==> config.mk <==
export PLATFORM = ihp-sg13g2
export DESIGN_NAME = vending_multi
export DESIGN_NICKNAME = d
export VERILOG_FILES = /design/src/rtl/vending_multi.sv
export SDC_FILE = /design/constraint.sdc
export NUM_CORES = 1
export LEC_CHECK = 0
export ABC_CLOCK_PERIOD_IN_PS = 1400
export BUFFER_PORTS_ARGS = -buffer_cell sg13g2_buf_2
export CAP_MARGIN = 20
export CORE_AREA = 18 18 81 84
export DETAILED_ROUTE_END_ITERATION = 12
export DIE_AREA = 0 0 99 102
export PLACE_DENSITY_LB_ADDON = 0.2
export SLEW_MARGIN = 30
export SYNTH_ARGS = -nofsm -noshare
export SYNTH_HDL_FRONTEND = slang
export SYNTH_SLANG_ARGS = --single-unit
==> constraint.sdc <==
create_clock -name CLK -period 1.4 [get_ports CLK]
set_clock_uncertainty 0.05 [all_clocks]
set_input_delay 0.07 -clock CLK [delete_from_list [all_inputs] [get_ports CLK]]
set_output_delay 0.07 -clock CLK [all_outputs]
set_load 0.1 [all_outputs]
==> src/rtl/vending_multi.sv <==
// Vending-machine controller: 100/500-won coins, N_PROD priced products, cancel,
// and paced change return. Money is counted in 100-won units.
module vending_multi #(
    parameter int                   N_PROD     = 4,
    parameter int                   CW         = 5,
    parameter int                   MAX_CREDIT = 20,
    parameter logic [N_PROD*CW-1:0] PRICES     = {5'd2, 5'd5, 5'd4, 5'd3},
    localparam int                  IW         = (N_PROD > 1) ? $clog2(N_PROD) : 1
) (
    input  logic              CLK,
    input  logic              RSTn,
    input  logic              w100,
    input  logic              w500,
    input  logic [N_PROD-1:0] btn,
    input  logic              cancel,
    output logic              sale,
    output logic [IW-1:0]     sale_id,
    output logic              ret,
    output logic              reject,
    output logic              short,
    output logic              busy,
    output logic [CW-1:0]     credit
);

    typedef enum logic [1:0] {IDLE, HOLD, VEND, CHANGE} state_t;

    state_t          r_state;
    logic            r_sale;
    logic [IW-1:0]   r_sale_id;
    logic            r_ret;
    logic            r_reject;
    logic            r_short;
    logic            r_busy;
    logic [CW-1:0]   r_credit;

    logic            w_btn_any;
    logic [IW-1:0]   w_btn_idx;
    logic [CW-1:0]   w_price;
    logic            w_coin_any;
    logic [CW+1:0]   w_coin_sum;
    logic [CW+1:0]   w_total;
    logic            w_fits;
    logic            w_afford;

    // Lowest set button index wins: scan downward so the last hit is the lowest.
    always_comb begin
        w_btn_idx = '0;
        w_price   = '0;
        for (int i = N_PROD - 1; i >= 0; i--) begin
            if (btn[i]) begin
                w_btn_idx = IW'(i);
                w_price   = PRICES[i*CW +: CW];
            end
        end
    end

    assign w_btn_any  = |btn;
    assign w_coin_any = w100 | w500;
    assign w_coin_sum = {{(CW+1){1'b0}}, w100} + (w500 ? (CW+2)'(5) : (CW+2)'(0));
    assign w_total    = {2'b00, r_credit} + w_coin_sum;
    assign w_fits     = (w_total <= (CW+2)'(MAX_CREDIT));
    assign w_afford   = (r_credit >= w_price);

    always_ff @(posedge CLK or negedge RSTn) begin
        if (!RSTn) begin
            r_state   <= IDLE;
            r_sale    <= 1'b0;
            r_sale_id <= '0;
            r_ret     <= 1'b0;
            r_reject  <= 1'b0;
            r_short   <= 1'b0;
            r_busy    <= 1'b0;
            r_credit  <= '0;
        end else begin
            r_sale   <= 1'b0;
            r_ret    <= 1'b0;
            r_reject <= 1'b0;
            r_short  <= 1'b0;
            case (r_state)
                IDLE, HOLD: begin
                    if (cancel && r_state == HOLD) begin
                        r_reject <= w_coin_any;
                        r_state  <= CHANGE;
                        r_busy   <= 1'b1;
                    end else if (w_btn_any) begin
                        r_reject <= w_coin_any;
                        if (w_afford) begin
                            r_sale    <= 1'b1;
                            r_sale_id <= w_btn_idx;
                            r_credit  <= r_credit - w_price;
                            r_state   <= VEND;
                            r_busy    <= 1'b1;
                        end else begin
                            r_short <= 1'b1;
                        end
                    end else if (w_coin_any) begin
                        if (w_fits) begin
                            r_credit <= w_total[CW-1:0];
                            r_state  <= HOLD;
                        end else begin
                            r_reject <= 1'b1;
                        end
                    end
                end
                VEND: begin
                    r_reject <= w_coin_any;
                    if (r_credit != '0) begin
                        r_state <= CHANGE;
                    end else begin
                        r_state <= IDLE;
                        r_busy  <= 1'b0;
                    end
                end
                CHANGE: begin
                    // A low cycle follows every ret pulse; leave only after that gap.
                    r_reject <= w_coin_any;
                    if (r_ret) begin
                        if (r_credit == '0) begin
                            r_state <= IDLE;
                            r_busy  <= 1'b0;
                        end
                    end else if (r_credit != '0) begin
                        r_ret    <= 1'b1;
                        r_credit <= r_credit - CW'(1);
                    end else begin
                        r_state <= IDLE;
                        r_busy  <= 1'b0;
                    end
                end
                default: begin
                    r_state <= IDLE;
                    r_busy  <= 1'b0;
                end
            endcase
        end
    end

    assign sale    = r_sale;
    assign sale_id = r_sale_id;
    assign ret     = r_ret;
    assign reject  = r_reject;
    assign short   = r_short;
    assign busy    = r_busy;
    assign credit  = r_credit;

endmodule

==> run metrics, run 1 <==
pin count of the biggest net entering global routing=9; number of antenna repair diodes=0; status=finished, final reports clean; vertical extent of the die=102 um; RSZ-0062 raised after global routing=false; Max VDD drop=7600 uV; sequential fraction of the synthesis area=a little over a third; final global-route overflow total=0; Warnings, synthesis=1; cell type with the highest aggregate area in the netlist=sg13g2_dfrbpq_1; Clock Tree Buf Depth=2; DP HPWL=3140 um; Leakage=122 nW; core footprint=between 0.004 and 0.005 mm^2; mean instance size in the synthesized netlist=13.9 um^2; routability congestion estimate from global placement=0.455; number of design-rule violations left by the first detailed-router iteration=91; post-synth net total=147; crit end category=flip-flop; Routed Wire Length=roughly 4000 um; number of hold-repair buffers added at the cts stage=0; number of placement rows=17; min-delay worst type=in -> async; Tmin final=1.31 ns; number of distinct library cells after synthesis=29; predominant post-synthesis flop cell=sg13g2_dfrbpq_1; share of the synthesized area in the top cell type=35.9%; data arrival at the endpoint of the critical path=1.32 ns; final hold violations=0; TAP cells=0; initial antenna violation count=0; type of the worst setup path=reg -> reg; x dimension of the die=99 um; Final Total Pwr=2.30 mW; CTS H-tree depth=1; wire length of the first global-routing pass=6490 um; pins over their slew limit=0; Post-synth top cells=16 x sg13g2_o21ai_1, 14 x sg13g2_dfrbpq_1, 13 x sg13g2_a21oi_1; number of buffers inserted during clock tree synthesis=3; clock latency on the worst-skew pair=0.18 ns; Startpoint Class=flip-flop; number of max-fanout violations in the final report=0; slew of the pin with the lowest slew margin=0.221 ns; most used standard cell by instance count after synthesis=sg13g2_o21ai_1; Sw Pwr=1.09 mW; Residual DRC=0; Worst-path clk slew=0.08 ns; input/output buffers=20; relative contribution of the clock network to total power=5.8%; Power Density=1050 mW/mm^2; total via count after detailed routing=1087; floorplan die area=0.0101 mm^2; worst slew slack as a fraction of its limit=91.2%; instance count of the mapped netlist=approximately 140; total iterations of the first detailed-routing run=4; ratio of cells with drive above 1 in the final layout=between 20 and 25%; vias in the first global route=1114; Peak Freq=approximately 760 MHz; overall fraction of global-route tracks in use=5.51%; final sum of negative setup slack=0 ns; critical path data required time=1.41 ns; fin crit share=93.5%; TritonCTS clock tree=done; register bit total from synthesis=14; largest cells by area after synthesis=sg13g2_dfrbpq_1 36%, sg13g2_o21ai_1 7.6%, sg13g2_a21oi_1 6.2%; clock root buffer master=sg13g2_buf_2; post-DR wirelength/cell=22.9 um; switch share=47.5%; Final #Nets=180; summed instance area of the synthesized netlist=0.00191 mm^2; final setup violation count=0; biggest fanout along the worst timing path=7; starting utilization of the core area=a little under half; Flop pwr share=37.2%; Internal Dissipation=roughly 1.2 mW; clk sink count=14; number of maximum-capacitance constraint violations=0; vias per cell=6.39; slack of the worst reg-to-reg path=0.09 ns; io pins=21; synthesis-to-layout area growth=14.7%; fraction of power consumed by combinational cells=57.0%; number of nets with antenna violations after routing=0
sequential cells by signal (all words and copies together) (netlist names):
signal and flops:
credit 5, r_state 2, sale_id 2, busy 1, reject 1, ret 1, sale 1, short 1
placed cells by master (no fill, tap or decap), types with 4 or more instances in the layout:
cell             synthesis  final
sg13g2_o21ai_1          16     16
sg13g2_a21oi_1          13     13
sg13g2_nor2_1           12     12
sg13g2_nand3b_1          5      5
sg13g2_a221oi_1          5      5
sg13g2_buf_1             5     16
sg13g2_nand3_1           4      4
sg13g2_nor3_1            6      5
sg13g2_dfrbpq_1         14     10
sg13g2_buf_2             2     24
sg13g2_dfrbpq_2          0      4
sg13g2_inv_1             8      8
sg13g2_mux2_1            4      4
sg13g2_nand2b_1          7      7
sg13g2_and2_1            5      5
sg13g2_nand2_1           7      7
cell type report:
type | count | area, um^2
Clock buffer | 4 | 34.5
Fill cell | 239 | 1820
Inverter | 8 | 43.5
Multi-Input combinational cell | 108 | 1120
Sequential cell | 14 | 693
Timing Repair Buffer | 36 | 299
final timing paths:
kind,startpoint,end,cells past startpoint
min reg2reg,busy,busy,2
min,RSTn,credit[2],1
min in group CLK,w100,reject,3
max,credit[0],credit[3],7
max in group asynchronous,RSTn,reject,2
max reg2reg,credit[0],credit[3],7
repair_timing:
action,4_1_cts,5_1_grt
setup endpoints to repair,0,5
gates resized for setup,0,2
setup buffers,0,1
critical path: stages (launching register included):
cell and delay (ns):
sg13g2_dfrbpq_2 0.24, sg13g2_buf_1 0.14, sg13g2_nand3_1 0.12, sg13g2_nor3_2 0.16, sg13g2_o21ai_1 0.14, sg13g2_a21o_2 0.19
sg13g2_nand3b_1 0.06, sg13g2_xnor2_1 0.09
metal layers:
| layer | routed length (um) | vias to the layer above | global-route usage [%] | share of wire, % |
|---|---|---|---|---|
| Metal1 | - | 567 | - | - |
| Metal2 | 2090 | 500 | 14.0 | 54 |
| Metal3 | 1750 | 20 | 8.55 | 45 |
| Metal4 | 65 | 0 | 0 | 1.7 |
| Metal5 | 0 | - | 0 | 0 |
per-stage QoR:
stage | hold WS, ns | instances | instance area [um^2] | worst slack (ns) | utilization [%]
finish | 0.0729 | 170 | 2190 | 0.0907 | 54.7
global placement | 0.236 | 165 | 2130 | 0.0953 | 53.2
CTS | 0.0719 | 169 | 2170 | 0.0406 | 54.1
global route | 0.0587 | 170 | 2190 | 0.00146 | 54.7
detailed placement | 0.240 | 165 | 2130 | 0.0796 | 53.2
floorplan | 0.117 | 138 | 1920 | 0.0487 | -
logic make-up after synthesis:
family	synth area share [%]
DFF	35.9
xor gates and xnor gates	2.28
buffers and inverters	6.36
muxes	3.80
AOI/OAI and AO/OA	22.1
and+or+nand+nor	29.6
power groups by stage:
| stage | Sequential [mW] | Clock, mW | Combinational, mW |
|---|---|---|---|
| 3_3_place_gp | 0.863 | 0 | 1.28 |
| 3_5_place_dp | 0.868 | 0 | 1.29 |
| 5_1_grt | 0.873 | 0.158 | 1.41 |
| 6_report | 0.855 | 0.134 | 1.31 |
| 4_1_cts | 0.854 | 0.141 | 1.30 |
| 2_1_floorplan | 1.29 | 0 | 0.567 |
Note: power is estimated with default switching activity, not from simulation.
==> run 2: changes to the inputs <==
Settings changed: BUFFER_PORTS_ARGS -buffer_cell sg13g2_buf_2 to default, DONT_BUFFER_PORTS from default to 1.
==> run 2 against run 1 <==
Sequential power increased by 3.2%. Via count grew 1.0%. Critical path depth is the same. Register-to-register slack better by 0.03 ns. Critical path type unchanged.
==> run metrics, run 2 (same netlist as run 1, synthesis figures left out) <==
TritonCTS clock tree=done; slack of the worst reg-to-reg path=0.12 ns; Leakage=123 nW; final hold violations=0; number of buffers inserted during clock tree synthesis=3; Slowest Stage Delay on Critical Path=0.24 ns; slowest library cell on the worst path=sg13g2_dfrbpq_2; number of nets with antenna violations after routing=0; floorplan die area=between 0.01 and 0.015 mm^2; final setup violation count=0; post-DR wirelength/cell=24.6 um; overall fraction of global-route tracks in use=between 5 and 6%; final sum of negative setup slack=0 ns; status=finished, final reports clean; number of antenna repair diodes=0; critical path data required time=1.41 ns; type of the worst setup path=reg -> reg; routed length on Metal3=between 1500 and 2000 um; Residual DRC=0; crit end category=flip-flop; x dimension of the die=99 um; most used cells in the layout excluding fill and tap cells=21 x sg13g2_buf_1, 16 x sg13g2_o21ai_1, 13 x sg13g2_a21oi_1, 12 x sg13g2_nor2_1, 10 x sg13g2_dfrbpq_1; fraction of power consumed by combinational cells=between 50% and 60%; Global Route Metal2 Usage=15.5%; vias in the first global route=between 1000 and 1500; relative contribution of the clock network to total power=5.6%; wire length of the first global-routing pass=6700 um; number of placement rows=17; ratio of cells with drive above 1 in the final layout=9.82%; clock latency on the worst-skew pair=0.18 ns; biggest fanout along the worst timing path=8; clock root buffer master=sg13g2_buf_2; Sw Pwr=1.08 mW; Final #Nets=174; DP HPWL=3080 um; Startpoint Class=flip-flop; Internal Dissipation=1.18 mW; Tmin final=1.28 ns; TAP cells=0; data arrival at the endpoint of the critical path=1.29 ns; worst slew slack as a fraction of its limit=between 80% and 90%; Flop pwr share=39.0%; input/output buffers=0; Metal4 WL=185 um; Metal3 GRT Util=8.70%; initial antenna violation count=0; total iterations of the first detailed-routing run=4; Max VDD drop=9610 uV; routability congestion estimate from global placement=0.454; synthesis-to-layout area growth=12.6%; Power Density=around 1100 mW/mm^2; switch share=47.8%; most common cell after layout, fill and taps aside=sg13g2_buf_1; Metal4 Usage GRT=0%; Peak Freq=a little under 800 MHz; layer carrying the most global-route usage=Metal2; slew of the pin with the lowest slew margin=0.484 ns; io pins=21; CTS H-tree depth=1; final global-route overflow total=0; RSZ-0062 raised after global routing=false; Routed Wire Length=4020 um; pins over their slew limit=0; number of flip-flops under the largest register name=5; number of maximum-capacitance constraint violations=0; clk sink count=14; Worst-path clk slew=0.08 ns; Clock Tree Buf Depth=2; core footprint=approximately 0.0040 mm^2; Final Total Pwr=2.26 mW; min-delay worst type=in -> reg; vias per cell=6.74; vertical extent of the die=102 um; cells along the critical path=buf_2 -> nand3_1 -> or2_1 -> a21oi_1 -> a22oi_1 -> nor3_2 -> mux2_1; fin crit share=91.2%; routed length on Metal2=roughly 2100 um; number of max-fanout violations in the final report=0; total via count after detailed routing=roughly 1100; number of design-rule violations left by the first detailed-router iteration=146; starting utilization of the core area=47.7%; pin count of the biggest net entering global routing=15
run 2: per-stage QoR:
stage | cell area, um^2 | setup WS (ns) | hold WS [ns] | std cells | utilization, %
finish | 2150 | 0.123 | 0.0735 | 163 | 53.7
global route | 2150 | 0.0151 | 0.0711 | 163 | 53.7
CTS | 2080 | 0.0690 | 0.000138 | 157 | 51.9
detailed placement | 1990 | 0.0898 | 0.123 | 150 | 49.6
global placement | 1990 | 0.129 | 0.123 | 150 | 49.6
floorplan | 1920 | 0.0487 | 0.117 | 138 | -
run 2: path summary, 6_finish.rpt:
kind | from | to | cells past startpoint
min in group asynchronous | RSTn | credit[0] | 2
worst max-delay path | credit[0] | credit[4] | 7
worst max register to register | credit[0] | credit[4] | 7
worst min register to register | busy | busy | 2
worst min-delay path | cancel | r_state[0] | 3
max in group asynchronous | RSTn | busy | 3
run 2: timing repair:
| action | in CTS | in global routing |
|---|---|---|
| endpoints found under the setup margin | 0 | 8 |
| setup buffers | 0 | 2 |
| hold endpoints to repair | 16 | 1 |
| hold buffers | 4 | 2 |
| gates resized for setup | 0 | 2 |
run 2: per-layer routing:
layer	vias to the layer above	part of all wire (%)
Metal1	552	-
Metal2	508	52
Metal5	-	0
Metal3	38	43
Metal4	0	4.6
run 2: power by group through the flow:
| stage | combinational (mW) | sequential [mW] | clock [mW] |
|---|---|---|---|
| 6_report | 1.25 | 0.882 | 0.126 |
| 5_1_grt | 1.36 | 0.908 | 0.144 |
| 4_1_cts | 1.24 | 0.878 | 0.129 |
| 3_5_place_dp | 1.21 | 0.893 | 0 |
| 3_3_place_gp | 1.21 | 0.885 | 0 |
| 2_1_floorplan | 0.567 | 1.29 | 0 |
run 2: cell type report:
class,count,area [um^2]
Sequential cell,14,693
Clock buffer,3,27.2
Multi-Input combinational cell,108,1110
Inverter,8,43.5
Timing Repair Buffer,30,278
Fill cell,244,1860
run 2: worst max-delay path: cells and delay by family (launching register included):
| kind | cells | cell delay [ns] |
|---|---|---|
| simple gates | 3 | 0.35 |
| flops | 1 | 0.24 |
| mux | 1 | 0.18 |
| compound gates | 2 | 0.22 |
| buf+inv | 1 | 0.13 |
==> run 3: changes to the inputs <==
Settings changed: ABC_CLOCK_PERIOD_IN_PS 1400 to default.
Clock period 1.4 ns to 1.1 ns, I/O delays scaled along.
==> run 3 against run 2 <==
The flow now finishes with violations (negative setup slack). Register-to-register slack worse by 0.25 ns. Non-clock buffer count rose by 22. Cell area up 10%. Clock power grew 38%. Power is 38% higher. Routed wire length rose by 8.0%. Sequential cell count stayed put. Via count rose by 6.5%. Largest cell class unchanged. Highest routed layer unchanged.
==> run metrics, run 3 (same netlist as run 1, synthesis figures left out) <==
Crit Reg-Reg Startpoint=credit[1]; fin crit share=112%; number of buffers inserted during clock tree synthesis=3; slew of the pin with the lowest slew margin=about 0.42 ns; Sw Pwr=1.46 mW; Slowest Stage Delay on Critical Path=about 0.25 ns; relative contribution of the clock network to total power=5.6%; switch share=about 47%; Global Route Metal2 Usage=between 10% and 20%; Routed Wire Length=4340 um; worst setup slack after layout=-0.131 ns; pin count of the biggest net entering global routing=15; wire length of the first global-routing pass=6830 um; Power Density=about 1300 mW/mm^2; CTS H-tree depth=1; biggest fanout along the worst timing path=6; final setup violation count=12; Worst-path clk slew=0.09 ns; total iterations of the first detailed-routing run=4; crit end category=flip-flop; number of maximum-capacitance constraint violations=0; final worst hold slack=roughly 0.041 ns; clk sink count=14; number of flip-flops under the largest register name=5; Internal Dissipation=1.66 mW; end-of-flow core utilization=between 50% and 60%; DP HPWL=3240 um; most used cells in the layout excluding fill and tap cells=40 x sg13g2_buf_1, 16 x sg13g2_o21ai_1, 12 x sg13g2_buf_2; starting utilization of the core area=47.7%; ratio of cells with drive above 1 in the final layout=17.2%; endpoint of the worst hold-timing path=reject; kind of cell adding the most delay to the critical path=compound AO/OA/AOI/OAI gates; Metal4 Usage GRT=0%; Clock Tree Buf Depth=2; number of placement rows=17; number of design-rule violations left by the first detailed-router iteration=140; number of max-fanout violations in the final report=0; number of logic stages on the critical path including buffering=7; clock latency on the worst-skew pair=0.18 ns; reg-to-reg critical path endpoint=credit[4]; clock root buffer master=sg13g2_buf_2; fraction of power consumed by combinational cells=59.1%; type of the worst setup path=reg -> reg; final sum of negative setup slack=-0.995 ns; routability congestion estimate from global placement=0.454; buffers plus inverters on the worst setup path=1; number of antenna repair diodes=0; TAP cells=0; Tmin final=1.23 ns; Leakage=113 nW; io pins=21; failing checks=negative setup slack; RSZ-0062 raised after global routing=true; core footprint=0.00401 mm^2; Peak Freq=812 MHz; cell depth of the worst min-delay path=3; min-delay worst type=in -> reg; slowest library cell on the worst path=sg13g2_dfrbpq_2; x dimension of the die=roughly 100 um; Hold Startpoint=w100; Metal3 GRT Util=8.88%; number of nets with antenna violations after routing=0; slack of the worst reg-to-reg path=-0.13 ns; Max VDD drop=around 10000 uV; most common cell after layout, fill and taps aside=sg13g2_buf_1; overall fraction of global-route tracks in use=around 5.9%; cells along the critical path=and2_2 -> a221oi_1 -> o21ai_1 -> buf_2 -> a21oi_2 -> nor3_2 -> mux2_1; floorplan die area=approximately 0.010 mm^2; Final #Nets=196; synthesis-to-layout area growth=24.2%; critical path data required time=roughly 1.1 ns; post-DR wirelength/cell=23.3 um; layer carrying the most global-route usage=Metal2; final hold violations=0; Worst Reg-to-Reg Cells=7; total via count after detailed routing=1169; TritonCTS clock tree=done; worst slew slack as a fraction of its limit=between 80% and 90%; vias in the first global route=1118; input/output buffers=0; Flop pwr share=35.3%; pins over their slew limit=0; status=finished with violations; vias per cell=6.28; Residual DRC=0; Startpoint Class=flip-flop; data arrival at the endpoint of the critical path=1.25 ns; final global-route overflow total=0; vertical extent of the die=102 um; initial antenna violation count=0
-- run 3: changes by cell type in the layout (fill, tap and decap cells not counted), moves of 2 or more --
cell,before,now
sg13g2_a21oi_1,13,10
sg13g2_a21oi_2,1,4
sg13g2_buf_1,21,40
sg13g2_buf_2,6,12
sg13g2_dlygate4sd3_1,6,3
sg13g2_nor2_1,12,10
sg13g2_nor2_2,1,3
sg13g2_nor4_1,4,2
sg13g2_nor4_2,0,2
-- run 3: power by group through the flow --
| stage | sequential [mW] | combinational [mW] | clock [mW] |
|---|---|---|---|
| 6_report | 1.10 | 1.84 | 0.174 |
| 2_1_floorplan | 1.64 | 0.732 | 0 |
| 5_1_grt | 1.12 | 1.97 | 0.199 |
| 3_5_place_dp | 1.12 | 1.71 | 0 |
| 3_3_place_gp | 1.11 | 1.69 | 0 |
| 4_1_cts | 1.10 | 1.77 | 0.178 |
-- run 3: metal layers --
| metal | vias up | part of all wire, % | routed length [um] |
|---|---|---|---|
| Metal1 | 601 | - | - |
| Metal2 | 525 | 53 | 2300 |
| Metal3 | 43 | 42 | 1840 |
| Metal4 | 0 | 4.4 | 191 |
| Metal5 | - | 0 | 0 |
-- run 3: worst max path at each step --
| stage | from | to | slack, ns |
|---|---|---|---|
| 2_1_floorplan | credit[1] | credit[3] | -0.25 |
| 3_3_place_gp | credit[1] | credit[4] | -0.07 |
| 3_5_place_dp | credit[1] | credit[4] | -0.13 |
| 4_1_cts | credit[1] | credit[0] | -0.1 |
| 5_1_grt | credit[1] | credit[4] | -0.21 |
| 6_report | credit[1] | credit[4] | -0.13 |
-- run 3: layout make-up --
| cell class | count | area (um^2) |
|---|---|---|
| clock buffers | 4 | 34.5 |
| fillers | 228 | 1630 |
| inverters | 8 | 43.5 |
| multi-input cells | 108 | 1170 |
| flip-flops and latches | 14 | 693 |
| repair buffers | 52 | 437 |
-- run 3: what timing repair did --
| item | 4_1_cts | 5_1_grt |
|---|---|---|
| setup buffers | 5 | 4 |
| hold buffers | 3 | 0 |
| setup endpoints to repair | 10 | 13 |
| hold endpoints to repair | 16 | 0 |
| gates resized for setup | 3 | 8 |
| pin swaps | 4 | 7 |
-- run 3: through the flow --
| stage | setup WS (ns) | instances | power (mW) | instance area (um^2) |
|---|---|---|---|---|
| final | -0.131 | 186 | 3.12 | 2380 |
| after global routing | -0.205 | 186 | 3.29 | 2380 |
| after CTS | -0.0996 | 181 | 3.05 | 2300 |
| after detailed placement | -0.131 | 169 | 2.82 | 2160 |
| after global placement | -0.0719 | 169 | 2.80 | 2160 |
| after floorplan | -0.245 | 138 | 2.38 | 1920 |
-- run 3: worst register-to-register path, stage delays in order, from the launching register on --
cell and delay [ns]:
sg13g2_dfrbpq_2 0.25, sg13g2_and2_2 0.12, sg13g2_a221oi_1 0.09, sg13g2_o21ai_1 0.11
sg13g2_buf_2 0.12, sg13g2_a21oi_2 0.11, sg13g2_nor3_2 0.11, sg13g2_mux2_1 0.18
